<file path="src/rtl/i2s_pkg.sv">
// i2s_pkg: shared types and helpers for the I2S transmit sequencer.
// Holds FSM states, frame geometry, the sample-pair container and slot bit lookup.
package i2s_pkg;

   localparam int I2S_SLOT_BITS  = 32;
   localparam int I2S_FRAME_BITS = 64;

   typedef enum logic [1:0] {
      IDLE,
      PRIME,
      RUN,
      STOP
   } i2s_state_e;

   // Slot-width container; narrower samples sit zero-extended in the low bits.
   typedef struct packed {
      logic [I2S_SLOT_BITS-1:0] left;
      logic [I2S_SLOT_BITS-1:0] right;
   } i2s_pair_t;

   // Serial bit for frame position b: slot bit k=1..w carries sample[w-k].
   function automatic logic i2s_bit(
      input i2s_pair_t   p,
      input logic [5:0]  b,
      input int          w
   );
      logic [4:0]  k;
      logic [31:0] s;
      k = b[4:0];
      s = b[5] ? p.right : p.left;
      if (k == 5'd0 || int'(k) > w) return 1'b0;
      return s[5'(w - int'(k))];
   endfunction

endpackage

</file>
<file path="src/rtl/i2s_tx_fifo.sv">
// i2s_tx_fifo: synchronous FIFO of stereo pairs with combinational read port.
// Ports: clk_i/rst_i, push_i+wdata_i, pop_i, rdata_o (head entry), full_o, empty_o,
// full_nxt_o (full after this cycle's push/pop).
module i2s_tx_fifo #(
   parameter int W     = 48,
   parameter int DEPTH = 4
) (
   input  logic         clk_i,
   input  logic         rst_i,
   input  logic         push_i,
   input  logic [W-1:0] wdata_i,
   input  logic         pop_i,
   output logic [W-1:0] rdata_o,
   output logic         full_o,
   output logic         empty_o,
   output logic         full_nxt_o
);

   localparam int AW = (DEPTH > 1) ? $clog2(DEPTH) : 1;
   localparam int CW = AW + 1;

   logic [W-1:0]  mem_q [DEPTH];
   logic [AW-1:0] wptr_q, rptr_q;
   logic [CW-1:0] cnt_q, cnt_d;
   logic          wr, rd;

   assign full_o     = (cnt_q == CW'(DEPTH));
   assign empty_o    = (cnt_q == '0);
   assign wr         = push_i & ~full_o;
   assign rd         = pop_i & ~empty_o;
   assign cnt_d      = cnt_q + CW'(wr) - CW'(rd);
   assign full_nxt_o = (cnt_d == CW'(DEPTH));
   assign rdata_o    = mem_q[rptr_q];

   always_ff @(posedge clk_i) begin
      if (wr) mem_q[wptr_q] <= wdata_i;
   end

   always_ff @(posedge clk_i or posedge rst_i) begin
      if (rst_i) begin
         wptr_q <= '0;
         rptr_q <= '0;
         cnt_q  <= '0;
      end else begin
         if (wr) wptr_q <= wptr_q + 1'b1;
         if (rd) rptr_q <= rptr_q + 1'b1;
         cnt_q <= cnt_d;
      end
   end

endmodule

</file>
<file path="src/rtl/i2s_tx_sequencer.sv">
// i2s_tx_sequencer: buffers stereo pairs and serialises them as 64-bit I2S frames.
// Ports: ACLK/ARESET, enable, s_tdata/s_tvalid/s_tready stream in, i2s_bclk/i2s_lrclk/
// i2s_sdata out, underrun_cnt, busy, irq/irq_ack (irq live only with I2S_TX_IRQ_EN).
module i2s_tx_sequencer
   import i2s_pkg::*;
#(
   parameter int SAMPLE_W   = 24,
   parameter int BCLK_DIV   = 4,
   parameter int FIFO_DEPTH = 4
) (
   input  logic                  ACLK,
   input  logic                  ARESET,
   input  logic                  enable,
   input  logic [2*SAMPLE_W-1:0] s_tdata,
   input  logic                  s_tvalid,
   output logic                  s_tready,
   output logic                  i2s_bclk,
   output logic                  i2s_lrclk,
   output logic                  i2s_sdata,
   output logic [15:0]           underrun_cnt,
   output logic                  busy,
   output logic                  irq,
   input  logic                  irq_ack
);

   localparam int DW = (BCLK_DIV > 1) ? $clog2(BCLK_DIV) : 1;

   i2s_state_e            state_q, state_d;
   logic [DW-1:0]         div_q, div_d;
   logic [5:0]            bit_q, bit_d;
   logic                  bclk_q, bclk_d;
   logic                  lrclk_q, lrclk_d;
   logic                  sdata_q, sdata_d;
   logic                  rdy_q;
   i2s_pair_t             frame_q, frame_d;
   logic [15:0]           ucnt_q, ucnt_d;
   logic [2*SAMPLE_W-1:0] rdata;
   logic                  push, pop, full, empty, full_nxt;
   logic                  active, div_tc, fall, wrap;
   logic                  stop_end, start, underrun;

   assign push     = s_tvalid & rdy_q & ~full;
   assign active   = (state_q == RUN) || (state_q == STOP);
   assign div_tc   = (div_q == DW'(BCLK_DIV - 1));
   assign fall     = active & div_tc & bclk_q;
   assign wrap     = fall & (bit_q == 6'(I2S_FRAME_BITS - 1));
   // Frame end while stopping leaves without starting (or popping) a new frame.
   assign stop_end = wrap & (state_q == STOP) & ~enable;
   assign start    = wrap & ~stop_end;
   assign pop      = start & ~empty;
   assign underrun = start & empty;

   i2s_tx_fifo #(
      .W     (2*SAMPLE_W),
      .DEPTH (FIFO_DEPTH)
   ) u_fifo (
      .clk_i      (ACLK),
      .rst_i      (ARESET),
      .push_i     (push),
      .wdata_i    (s_tdata),
      .pop_i      (pop),
      .rdata_o    (rdata),
      .full_o     (full),
      .empty_o    (empty),
      .full_nxt_o (full_nxt)
   );

   always_ff @(posedge ACLK or posedge ARESET) begin
      if (ARESET) state_q <= IDLE;
      else        state_q <= state_d;
   end

   always_comb begin
      state_d = state_q;
      unique case (state_q)
         IDLE:    if (enable) state_d = PRIME;
         PRIME:   if (!enable) state_d = IDLE;
                  else if (!empty) state_d = RUN;
         RUN:     if (!enable) state_d = STOP;
         STOP:    if (enable) state_d = RUN;
                  else if (wrap) state_d = IDLE;
         default: state_d = IDLE;
      endcase
   end

   always_comb begin
      div_d   = div_q;
      bit_d   = bit_q;
      bclk_d  = bclk_q;
      lrclk_d = lrclk_q;
      sdata_d = sdata_q;
      frame_d = frame_q;
      ucnt_d  = ucnt_q;
      busy    = (state_q != IDLE);
      if (!active) begin
         div_d   = '0;
         bit_d   = 6'd63;
         bclk_d  = 1'b0;
         lrclk_d = 1'b0;
         sdata_d = 1'b0;
      end else begin
         div_d = div_tc ? '0 : div_q + 1'b1;
         if (div_tc) bclk_d = ~bclk_q;
         if (stop_end) begin
            bit_d   = 6'd63;
            lrclk_d = 1'b0;
            sdata_d = 1'b0;
         end else if (fall) begin
            bit_d   = bit_q + 6'd1;
            lrclk_d = bit_d[5];
            sdata_d = i2s_bit(frame_q, bit_d, SAMPLE_W);
         end
      end
      // Slot bit 0 is always 0, so the pair loaded here is first needed at bit 1.
      if (start) begin
         if (empty) begin
            frame_d = '0;
         end else begin
            frame_d.left  = 32'(rdata[2*SAMPLE_W-1:SAMPLE_W]);
            frame_d.right = 32'(rdata[SAMPLE_W-1:0]);
         end
      end
      if (underrun && ucnt_q != 16'hFFFF) ucnt_d = ucnt_q + 16'd1;
   end

   always_ff @(posedge ACLK or posedge ARESET) begin
      if (ARESET) begin
         div_q   <= '0;
         bit_q   <= 6'd63;
         bclk_q  <= 1'b0;
         lrclk_q <= 1'b0;
         sdata_q <= 1'b0;
         frame_q <= '0;
         ucnt_q  <= '0;
         rdy_q   <= 1'b0;
      end else begin
         div_q   <= div_d;
         bit_q   <= bit_d;
         bclk_q  <= bclk_d;
         lrclk_q <= lrclk_d;
         sdata_q <= sdata_d;
         frame_q <= frame_d;
         ucnt_q  <= ucnt_d;
         rdy_q   <= ~full_nxt;
      end
   end

`ifdef I2S_TX_IRQ_EN
   logic pend_q, pend_d;

   always_comb begin
      pend_d = pend_q;
      if (underrun)     pend_d = 1'b1;
      else if (irq_ack) pend_d = 1'b0;
   end

   always_ff @(posedge ACLK or posedge ARESET) begin
      if (ARESET) pend_q <= 1'b0;
      else        pend_q <= pend_d;
   end

   assign irq = pend_q;
`else
   logic unused_irq_ack;
   assign unused_irq_ack = irq_ack;
   assign irq = 1'b0;
`endif

   assign s_tready     = rdy_q;
   assign i2s_bclk     = bclk_q;
   assign i2s_lrclk    = lrclk_q;
   assign i2s_sdata    = sdata_q;
   assign underrun_cnt = ucnt_q;

endmodule
</file>
<file path="config.mk">
export PLATFORM = asap7
export DESIGN_NAME = i2s_tx_sequencer
export DESIGN_NICKNAME = d
export VERILOG_FILES = /design/src/rtl/i2s_pkg.sv /design/src/rtl/i2s_tx_fifo.sv /design/src/rtl/i2s_tx_sequencer.sv
export SDC_FILE = /design/constraint.sdc
export NUM_CORES = 1
export LEC_CHECK = 0
export ABC_AREA = 0
export BUFFER_PORTS_ARGS = -buffer_cell BUFx2_ASAP7_75t_R
export CELL_PAD_IN_SITES_DETAIL_PLACEMENT = 2
export CELL_PAD_IN_SITES_GLOBAL_PLACEMENT = 2
export CORE_UTILIZATION = 42
export CORNER = WC
export CTS_BUF_LIST = BUFx8_ASAP7_75t_R
export DETAILED_ROUTE_END_ITERATION = 8
export PLACE_DENSITY_LB_ADDON = 0.15
export RECOVER_POWER = 50
export SLEW_MARGIN = 20
export SYNTH_ARGS = -nofsm -noshare
export SYNTH_HDL_FRONTEND = slang
export SYNTH_SLANG_ARGS = --single-unit
</file>
<file path="constraint.sdc">
# times in ps, capacitances in fF
create_clock -name ACLK -period 690 [get_ports ACLK]
set_input_delay 34.5 -clock ACLK [delete_from_list [all_inputs] [get_ports ACLK]]
set_output_delay 34.5 -clock ACLK [all_outputs]
set_load 2 [all_outputs]
</file>
==> results of run 1 <==
power groups by stage:
stage / clock network (mW) / logic (mW) / registers, mW
2_1_floorplan: 0 / 0.700 / 0.792
3_3_place_gp: 0 / 0.761 / 0.803
3_5_place_dp: 0 / 0.773 / 0.806
4_1_cts: 0.302 / 0.784 / 0.796
5_1_grt: 0.316 / 0.833 / 0.806
6_report: 0.296 / 0.783 / 0.795
logic make-up (layout without fill, tap and decap cells):
| logic type | Yosys count | after routing |
|---|---|---|
| xor gates and xnor gates | 21 | 21 |
| DFF | 277 | 277 |
| AOI/OAI and AO/OA | 445 | 445 |
| and+or+nand+nor | 379 | 379 |
| buffers and inverters | 282 | 451 |
| adders and majority gates | 1 | 1 |
| other | 2 | 86 |
synthesized netlist by cell type:
| master | instances | share of area, % |
|---|---|---|
| OA222x2 | 5 | 0.47 |
| INVx1 | 179 | 4.2 |
| OA31x2 | 1 | 0.12 |
| BUFx2 | 98 | 3.8 |
| AND3x1 | 6 | 0.28 |
| AOI21x1 | 2 | 0.13 |
| NOR3x2 | 1 | 0.16 |
| OR4x2 | 3 | 0.19 |
| DFFHQNx1 | 192 | 30 |
| OA211x2 | 149 | 9.3 |
| OR2x2 | 6 | 0.28 |
| OR3x1 | 9 | 0.42 |
| AO22x1 | 1 | 0.070 |
| AND2x2 | 12 | 0.56 |
| NOR3x1 | 1 | 0.086 |
| OR2x4 | 1 | 0.063 |
| OA21x2 | 22 | 1.2 |
| AND2x4 | 1 | 0.078 |
| XNOR2x2 | 19 | 1.6 |
| TIEHIx1 | 1 | 0.023 |
| AO32x1 | 3 | 0.19 |
| OR5x2 | 2 | 0.14 |
| NAND2x1 | 132 | 6.2 |
| OR4x1 | 1 | 0.055 |
| NOR2x1 | 200 | 9.4 |
| OAI21x1 | 8 | 0.50 |
| XOR2x2 | 2 | 0.17 |
| DFFASRHQNx1 | 85 | 17 |
| AOI22x1 | 2 | 0.16 |
| OR5x1 | 3 | 0.19 |
| TIELOx1 | 1 | 0.023 |
| FAx1 | 1 | 0.11 |
| BUFx6f | 4 | 0.31 |
| AOI211x1 | 1 | 0.094 |
| BUFx3 | 1 | 0.047 |
| NAND3x2 | 1 | 0.16 |
| OA22x2 | 1 | 0.078 |
| AO21x1 | 250 | 12 |
layer usage:
| metal | up-vias | track usage [%] |
|---|---|---|
| M4 | 98 | 1.81 |
| M1 | 4989 | - |
| M6 | 0 | 0 |
| M3 | 321 | 19.4 |
| M5 | 0 | 2.33 |
| M7 | - | 0 |
| M2 | 7222 | 21.7 |
critical path: stages, from the launching register on:
cell and delay (ps):
DFFASRHQNx1 111, OR5x1 79, OR5x2 92, NOR2x1 30
AND2x4 38, OA21x2 34, FAx1 26, XNOR2x2 52
XNOR2x2 56, NAND2x1 17, OR2x2 34
cell type report:
type / instances / share of cell area (%)
flip-flops and latches: 277 / 41.8
multi-input cells: 846 / 39.0
repair buffers: 208 / 7.56
inverters: 179 / 3.72
clock buffers: 41 / 3.40
well taps: 154 / 2.13
tie cells: 86 / 1.78
clock inverters: 23 / 0.512
worst min-delay path by stage:
stage | to | depth (start not counted)
global route | u_fifo.mem_q[0][31]$_DFFE_PP_ | 4
detailed placement | u_fifo.mem_q[3][42]$_DFFE_PP_ | 2
finish | state_q[0]$_DFFE_PP0P_ | 5
CTS | state_q[0]$_DFFE_PP0P_ | 5
floorplan | state_q[1]$_DFFE_PP0P_ | 1
global placement | u_fifo.mem_q[2][31]$_DFFE_PP_ | 2
state kept, by name, indices dropped and copies added (netlist names):
name and count:
frame_q 48, u_fifo.wptr_q 2, i2s_bclk 1, u_fifo.mem_q 192, u_fifo.rptr_q 2, state_q 2, s_tready 1, u_fifo.cnt_q 3
bit_q 6, underrun_cnt 16, div_q 2, i2s_sdata 1, i2s_lrclk 1
==> impl_metrics.csv, run 1 <==
group,metric,value,unit
finish,finish.net_count,1689,
critical_path,crit_arrival,688,ps
floorplan,core,437,um^2
critical_path,setup.worst_path.class,"reg2reg",
place,dpl_worst_slack,92.5,ps
route,vias,12600,
clocking,cts_root_buffer,"BUFx8",
power_and_ir_drop,vdd_drop_max,2.59,mV
finish,fin_cells,1814,
worst_hold_path,hp-start,"enable",
yosys,synth_compound_gate_area_share,24.1,%
timing,maxSlewViolCount,0,
finish,final-seq-area,88.2,um^2
timing,max_slew.worst_pin.slew,292,ps
yosys,postSynthCellCount,1407,
power_and_ir_drop,p_seq_share,42.4,%
floorplan,io_pins,75,
critical_path,cp-start-kind,"register",
run_status,status,"complete, no violations",
route,via_per_inst,6.96,
yosys,synth-seq-area-share,47.3,%
worst_hold_path,hold_class,"in2reg",
finish,nFillCells,2890,
power_and_ir_drop,power.total,1.87,mW
route,wl_per_cell,2.24,um
finish,insertedDiodeCount,0,
critical_path,reg2reg_setup_slack,89,ps
timing,setup_viol,0,
grt,grt_pass1_vias,12300,
route,route.m3.wl,2.04,mm
critical_path,cp.required,777,ps
route,finalWirelength,4.06,mm
timing,final.setup.worst_slack,89.4,ps
finish,multi_input_area,82.3,um^2
floorplan,die_h,23.1,um
clocking,clockBufferDepth,3,
critical_path,cp-end-kind,"register",
route,wl_m2,1.73,mm
power_and_ir_drop,comb_power_share,41.8,%
job,cap_violations,0,
route,initialDrtViolationCount,293,
power_and_ir_drop,p_clk_share,15.8,%
yosys,synth_cell_types,38,
power_and_ir_drop,switching_share,33.4,%
grt,grt_pass1_wl,6.41,mm
yosys,synthAdderAreaFrac,0.110,%
yosys,syn-cell-area,186,um^2
power_and_ir_drop,p_sw,0.626,mW
clocking,htreeDepth,2,
finish,fin_area,211,um^2
critical_path,crit_end,"s_tready$_DFF_PP0_",
critical_path,crit_start,"bit_q[4]$_DFFE_PP1P_",
grt,grt_max_degree,85,
timing,timing.final.crit_share,87.0,%
clocking,cts_tree,"done",
timing,fmax,1670,MHz
timing,rsz0062_at_grt,"false",
route,m4_wirelength,181,um
timing,skew,7.79,ps
power_and_ir_drop,p_leak,2200,nW
floorplan,die_width,23.1,um
power_and_ir_drop,power_density,8890,mW/mm^2
clocking,cts_num_sinks,277,
yosys,ys_ff_latch,277,
finish,drive_gt1_share,28.8,%
grt,grt-ovfl-total,0,
clocking,hold_buffers,100,
floorplan,dieArea,532,um^2
timing,whs,7.54,ps
route,ant_nets,0,
power_and_ir_drop,internal_power,1.25,mW
yosys,synth_comb_area_leader,"compound AO/OA/AOI/OAI gates",
critical_path,reg2reg_depth,10,
route,highest-signal-layer,"M5",
place,place_inst,1645,
finish,final_util,48.3,%
clocking,clk_pin_slew,22,ps
grt,grt_usage,9.30,%
timing,fin_setup_tns,0,ps
clocking,cts_resized,0,
critical_path,crit_path_max_fanout,4,
timing,fin_crit,601,ps
route,drc,0,
finish,layout_common_cells,"AO21x1, NOR2x1, INVx1, BUFx2, DFFHQNx1",
clocking,worstSkewPairLatency,117,ps
critical_path,r2r_end,"s_tready$_DFF_PP0_",
timing,hold_violations,0,
yosys,syn_avg_cell_area,0.132,um^2
route,drtPass1Iterations,3,
finish,area_growth,13.1,%
yosys,synthSimpleGateAreaFrac,18.2,%
place,hpwlAfterDp,2.51,mm
clocking,postCtsSetupBuffers,0,
clocking,cts-buffers-inserted,37,
yosys,yosysWarnings,1,
timing,relSlewSlack,8.87,%
floorplan,start_util,42.7,%
place,port_buffers,72,
critical_path,r2r-start,"bit_q[4]$_DFFE_PP1P_",
place,gp_congestion,0.541,
floorplan,rows,77,
place,placed_area,195,um^2
finish,layout_commonest_cell,"AO21x1",
yosys,synth_xor_area_share,1.81,%
(Power assumes the default switching activity.)
==> run 2: changes to the inputs <==
CORE_UTILIZATION = 38   (was 42)
SYNTH_HIERARCHICAL = 1   (was default)
SYNTH_MINIMUM_KEEP_SIZE = 0   (was default)
clock period = 490 ps   (was 690 ps; I/O delays follow)
==> run 2 against run 1 <==
Against the previous run:
- the flow now finishes with violations (max-slew violations, negative setup slack)
- core utilization fell by 3.1 points
- combinational power grew 81%
- power is 57% higher
- sequential share of layout area decreased by 4.0 points
- die area is 16% higher
- via count is 15% higher
- cell count rose by 16%
- design area rose by 11%
- largest cell class is now multi-input combinational cells
==> impl_metrics.csv, run 2 <==
group,metric,value,unit
timing,final.setup.worst_slack,-125,ps
critical_path,reg2reg_depth,11,
yosys,synthAdderAreaFrac,0.103,%
critical_path,crit_path_max_fanout,3,
timing,hold_violations,0,
grt,grt_max_degree,71,
timing,timing.final.crit_share,125,%
floorplan,die_width,24.8,um
yosys,syn_avg_cell_area,0.127,um^2
finish,fin_cells,2105,
yosys,synth_largest_area_cell,"DFFHQNx1",
finish,finish.net_count,1965,
timing,relSlewSlack,-89.0,%
timing,fmax,1630,MHz
critical_path,r2r_end,"s_tready$_DFF_PP0_",
place,place_inst,1869,
floorplan,start_util,38.3,%
clocking,clk_pin_slew,23,ps
route,vias,14500,
finish,final_util,45.2,%
route,initialDrtViolationCount,233,
power_and_ir_drop,p_sw,1.03,mW
grt,grt-ovfl-total,0,
clocking,cts_root_buffer,"BUFx8",
finish,layout_commonest_cell,"BUFx2",
power_and_ir_drop,internal_power,1.91,mW
critical_path,crit_arrival,700,ps
job,cap_violations,0,
floorplan,die_h,24.8,um
power_and_ir_drop,switching_share,35.1,%
floorplan,io_pins,75,
yosys,synth_common_cells,"AO21x1, INVx1, DFFHQNx1",
yosys,synth_xor_area_share,1.71,%
timing,fin_crit,615,ps
yosys,synth-seq-area-share,44.7,%
yosys,synthFlopType,"DFFHQNx1",
yosys,ys_ff_latch,277,
route,wl_per_cell,2.36,um
yosys,synth_comb_area_leader,"compound AO/OA/AOI/OAI gates",
clocking,clockBufferDepth,3,
critical_path,cp-start-kind,"register",
critical_path,r2r-start,"bit_q[4]$_DFFE_PP1P_",
yosys,syn-cell-area,197,um^2
floorplan,rows,84,
yosys,synthSimpleGateAreaFrac,20.6,%
route,via_per_inst,6.89,
clocking,htreeDepth,2,
yosys,yosysWarnings,33,
run_status,status,"finished with violations",
floorplan,dieArea,615,um^2
critical_path,cp-end-kind,"register",
finish,drive_gt1_share,32.3,%
grt,grt_pass1_wl,7.63,mm
finish,max_flop_register,"u_fifo/mem_q",
place,hpwlAfterDp,3.21,mm
timing,skew,7.52,ps
route,ant_nets,0,
finish,area_growth,18.0,%
yosys,synth_cell_types,40,
critical_path,cp.required,575,ps
power_and_ir_drop,comb_power_share,48.0,%
route,drtPass1Iterations,4,
critical_path,setup.worst_path.class,"reg2reg",
power_and_ir_drop,power_density,12700,mW/mm^2
yosys,synth_most_common_cell,"AO21x1",
finish,insertedDiodeCount,0,
timing,setup_viol,63,
grt,grt_pass1_vias,14400,
route,finalWirelength,4.98,mm
grt,grt_usage,9.73,%
timing,max_slew.worst_pin.slew,605,ps
power_and_ir_drop,p_leak,2630,nW
clocking,cts_num_sinks,277,
worst_hold_path,hold_class,"in2async",
clocking,cts-buffers-inserted,37,
yosys,postSynthCellCount,1554,
run_status,violations,"max-slew violations, negative setup slack",
place,gp_congestion,0.563,
yosys,synth_compound_gate_area_share,22.1,%
yosys,synth_area_leaders,"DFFHQNx1, DFFASRHQNx1, AO21x1, AND3x1, NAND2x1",
timing,rsz0062_at_grt,"true",
finish,layout_common_cells,"BUFx2, AO21x1, INVx1, DFFHQNx1, AND3x1",
place,port_buffers,72,
yosys,synthArstFlopShare,30.7,%
power_and_ir_drop,vdd_drop_max,3.69,mV
route,drc,0,
yosys,yosysTopAreaCellShare,28.3,%
finish,largest_reg_flops,192,
clocking,cts_tree,"done",
power_and_ir_drop,p_clk_share,14.8,%
timing,maxSlewViolCount,43,
critical_path,reg2reg_setup_slack,-125,ps
power_and_ir_drop,p_seq_share,37.2,%
clocking,worstSkewPairLatency,118,ps
floorplan,core,516,um^2
run 2: cell count changes after synthesis, sizes merged, moves of 33 or more:
cell / before / now
NOR2: 200 / 108
OA21: 22 / 55
INV: 179 / 235
AND3: 6 / 156
AO21: 250 / 304
OA211: 149 / 64
run 2: final cells by class:
| cell class | count | area [um^2] |
|---|---|---|
| clock inverters | 21 | 1.05 |
| flip-flops and latches | 277 | 88.2 |
| fillers | 3443 | 283 |
| multi-input cells | 925 | 88.4 |
| well taps | 168 | 4.90 |
| inverters | 235 | 10.4 |
| repair buffers | 349 | 28.5 |
| clock buffers | 44 | 7.70 |
| tie cells | 86 | 3.76 |
run 2: how the worst max path moves through the flow:
stage / start / depth (start not counted) / slack (ps) / to
6_report: bit_q[4]$_DFFE_PP1P_ / 11 / -125 / s_tready$_DFF_PP0_
5_1_grt: bit_q[4]$_DFFE_PP1P_ / 11 / -139 / s_tready$_DFF_PP0_
4_1_cts: bit_q[4]$_DFFE_PP1P_ / 11 / -130 / s_tready$_DFF_PP0_
3_5_place_dp: bit_q[4]$_DFFE_PP1P_ / 11 / -131 / s_tready$_DFF_PP0_
3_3_place_gp: bit_q[4]$_DFFE_PP1P_ / 11 / -122 / s_tready$_DFF_PP0_
2_1_floorplan: bit_q[2]$_DFFE_PP1P_ / 14 / -240 / s_tready$_DFF_PP0_
run 2: power groups by stage:
| stage | registers, mW | logic (mW) | clock network [mW] |
|---|---|---|---|
| 3_3_place_gp | 1.11 | 1.35 | 0 |
| 5_1_grt | 1.11 | 1.50 | 0.464 |
| 6_report | 1.10 | 1.42 | 0.438 |
| 4_1_cts | 1.10 | 1.41 | 0.445 |
| 3_5_place_dp | 1.11 | 1.37 | 0 |
| 2_1_floorplan | 1.10 | 1.19 | 0 |
run 2: logic make-up (layout without fill, tap and decap cells):
| logic type | after synthesis | in the layout |
|---|---|---|
| and+or+nand+nor | 455 | 455 |
| AOI/OAI and AO/OA | 448 | 448 |
| buffers and inverters | 349 | 649 |
| DFF | 277 | 277 |
| xor gates and xnor gates | 21 | 21 |
| other | 3 | 86 |
| adders and majority gates | 1 | 1 |
run 2: per-layer routing:
metal	global-route usage, %	routed length, um	up-vias
M7	0	0	-
M6	0	0	0
M2	22.7	2110	8289
M4	1.89	236	99
M3	20.7	2520	433
M5	1.85	115	0
M1	-	-	5691
run 2: metrics by stage:
step	hold WS, ps	TNS, ps	worst slack [ps]	cell area, um^2	total power, mW
CTS	0.000625	-800	-130	232	2.95
detailed placement	66.0	-1062	-131	211	2.48
global placement	66.8	-728	-122	211	2.46
floorplan	19.0	-881	-240	202	2.28
global route	-2.83	-4861	-139	233	3.07
finish	4.76	-2678	-125	233	2.95
run 2: critical path, cell delays in order (launching register included):
cell and delay, ps:
DFFASRHQNx1 91, OR5x1 82, OR4x1 79, NOR2x2 30, INVx2 15, OR2x2 37, OR2x2 39, FAx1 36
XNOR2x2 63, XNOR2x2 41, OA211x2 53, INVx1 15
run 2: timing repair:
action | 4_1_cts | 5_1_grt
hold endpoints to repair | 241 | 0
cloned | 5 | 2
hold buffers | 148 | 0
setup buffers | 9 | 8
resized for setup | 37 | 14
setup endpoints to repair | 102 | 197
pin swaps | 5 | 4
==> run 3: changes to the inputs <==
CELL_PAD_IN_SITES_DETAIL_PLACEMENT = default   (was 2)
CELL_PAD_IN_SITES_GLOBAL_PLACEMENT = default   (was 2)
CORE_UTILIZATION = 52   (was 38)
==> run 3 against run 2 <==
Against the previous run:
- the run still ends with max-slew violations, negative setup slack unresolved
- die area decreased by 25%
- hold slack improved by 1.4 ps
- first-iteration DRC count increased by 41%
- core utilization increased by 17 points
- critical path type unchanged
==> impl_metrics.csv, run 3 (synthesized netlist as in run 2, its figures left out) <==
group,metric,value,unit
run_status,status,"finished with violations",
run_status,violations,"max-slew violations, negative setup slack",
floorplan,dieArea,462,um^2
clocking,cts_root_buffer,"BUFx8",
route,ant_nets,0,
floorplan,die_width,21.5,um
finish,layout_common_cells,"BUFx2, AO21x1, INVx1, DFFHQNx1, AND3x1",
critical_path,cp-end-kind,"register",
clocking,htreeDepth,2,
worst_hold_path,hold_class,"in2reg",
route,vias,14300,
timing,fin_setup_tns,-1835,ps
finish,fin_area,231,um^2
grt,grt_usage,10.6,%
job,cap_violations,0,
critical_path,setup.worst_path.class,"reg2reg",
finish,area_growth,17.0,%
place,place_inst,1834,
critical_path,cp.required,574,ps
critical_path,crit_arrival,700,ps
timing,skew,9.86,ps
route,drtPass1Iterations,4,
place,port_buffers,72,
clocking,worstSkewPairLatency,117,ps
route,wl_per_cell,1.99,um
route,drc,0,
clocking,cts-buffers-inserted,37,
grt,grt_max_degree,50,
power_and_ir_drop,p_leak,2590,nW
clocking,clockBufferDepth,3,
clocking,cts_tree,"done",
place,placed_area,209,um^2
grt,grt-ovfl-total,0,
route,initialDrtViolationCount,328,
grt,grt_pass1_vias,13000,
route,finalWirelength,4.12,mm
finish,largest_reg_flops,192,
critical_path,crit_path_max_fanout,4,
finish,finish.net_count,1960,
finish,drive_gt1_share,32.1,%
place,hpwlAfterDp,2.70,mm
floorplan,core,373,um^2
floorplan,io_pins,75,
timing,hold_violations,0,
route,via_per_inst,6.92,
timing,relSlewSlack,-98.5,%
power_and_ir_drop,power_density,12600,mW/mm^2
floorplan,rows,71,
finish,final_util,62.0,%
finish,layout_commonest_cell,"BUFx2",
timing,timing.final.crit_share,126,%
timing,rsz0062_at_grt,"true",
place,gp_congestion,0.569,
power_and_ir_drop,vdd_drop_max,3.94,mV
clocking,cts_num_sinks,277,
grt,grt_pass1_wl,6.39,mm
timing,fmax,1630,MHz
finish,max_flop_register,"u_fifo/mem_q",
clocking,clk_pin_slew,21,ps
critical_path,cp-start-kind,"register",
timing,max_slew.worst_pin.slew,635,ps
timing,maxSlewViolCount,44,
finish,fin_cells,2072,
timing,final.setup.worst_slack,-125,ps
floorplan,start_util,53.0,%
finish,nFillCells,2075,
timing,setup_viol,72,
floorplan,die_h,21.5,um
timing,whs,6.18,ps
timing,fin_crit,615,ps
finish,insertedDiodeCount,0,
run 3: cell count changes in the layout (fill, tap and decap cells not counted), moves of 2 or more:
cell / change
BUFx5: +2
BUFx2: -5
BUFx8: -3
INVx2: +2
BUFx12f: -2
BUFx6f: -2
run 3: worst max-delay path, stage by stage, from the launching register on:
cell         delay (ps)
DFFASRHQNx1          92
OR5x1                83
OR4x1                78
NOR2x2               32
INVx2                15
OR2x2                38
OR2x2                38
FAx1                 35
XNOR2x2              64
XNOR2x2              41
OA211x2              56
INVx2                12
run 3: timing repair:
action	in CTS	in global routing
endpoints found under the setup margin	32	129
hold buffers	154	3
endpoints found under the hold margin	236	3
setup buffers	3	15
cloned	0	2
pin swaps	4	6
gates resized for setup	7	24
run 3: path summary, 6_finish.rpt:
kind / from / to / slack (ps) / depth (start not counted)
worst min-delay path: s_tdata[38] / u_fifo/mem_q[0][38]$_DFFE_PP_ / 6 / 4
max in group asynchronous: ARESET / state_q[1]$_DFFE_PP0P_ / 24 / 6
worst max register to register: bit_q[4]$_DFFE_PP1P_ / s_tready$_DFF_PP0_ / -125 / 11
worst min register to register: frame_q[12]$_DFFE_PP0P_ / frame_q[12]$_DFFE_PP0P_ / 85 / 1
min in group asynchronous: ARESET / u_fifo/rptr_q[1]$_DFFE_PP0P_ / 30 / 6
worst max-delay path: bit_q[4]$_DFFE_PP1P_ / s_tready$_DFF_PP0_ / -125 / 11
run 3: metrics by stage:
stage / total power, mW / worst slack, ps
floorplan: 2.28 / -240
global placement: 2.43 / -125
detailed placement: 2.44 / -124
CTS: 2.89 / -122
global route: 3.02 / -138
finish: 2.91 / -125
run 3: final cells by class:
cell class / instances / area, um^2 / share of cell area, %
multi-input cells: 925 / 88.4 / 38.3
flip-flops and latches: 277 / 88.2 / 38.2
repair buffers: 344 / 27.9 / 12.1
inverters: 235 / 10.4 / 4.49
clock buffers: 41 / 7.17 / 3.11
well taps: 142 / 4.14 / 1.79
tie cells: 86 / 3.76 / 1.63
clock inverters: 22 / 1.08 / 0.467
run 3: power breakdown:
group,switching (mW),internal (mW),leakage [nW]
Combinational,0.665,0.737,1680
Clock,0.186,0.228,146
Sequential,0.154,0.939,763
run 3: routing by layer:
metal  GRT usage, %  up-vias  wire length (um)
M4             1.92      102               356
M2             26.2     7804              1670
M6                0        0                 4
M1                -     5680                 -
M7                0        -                 0
M3             21.5      748              1990
M5             2.23        2                95
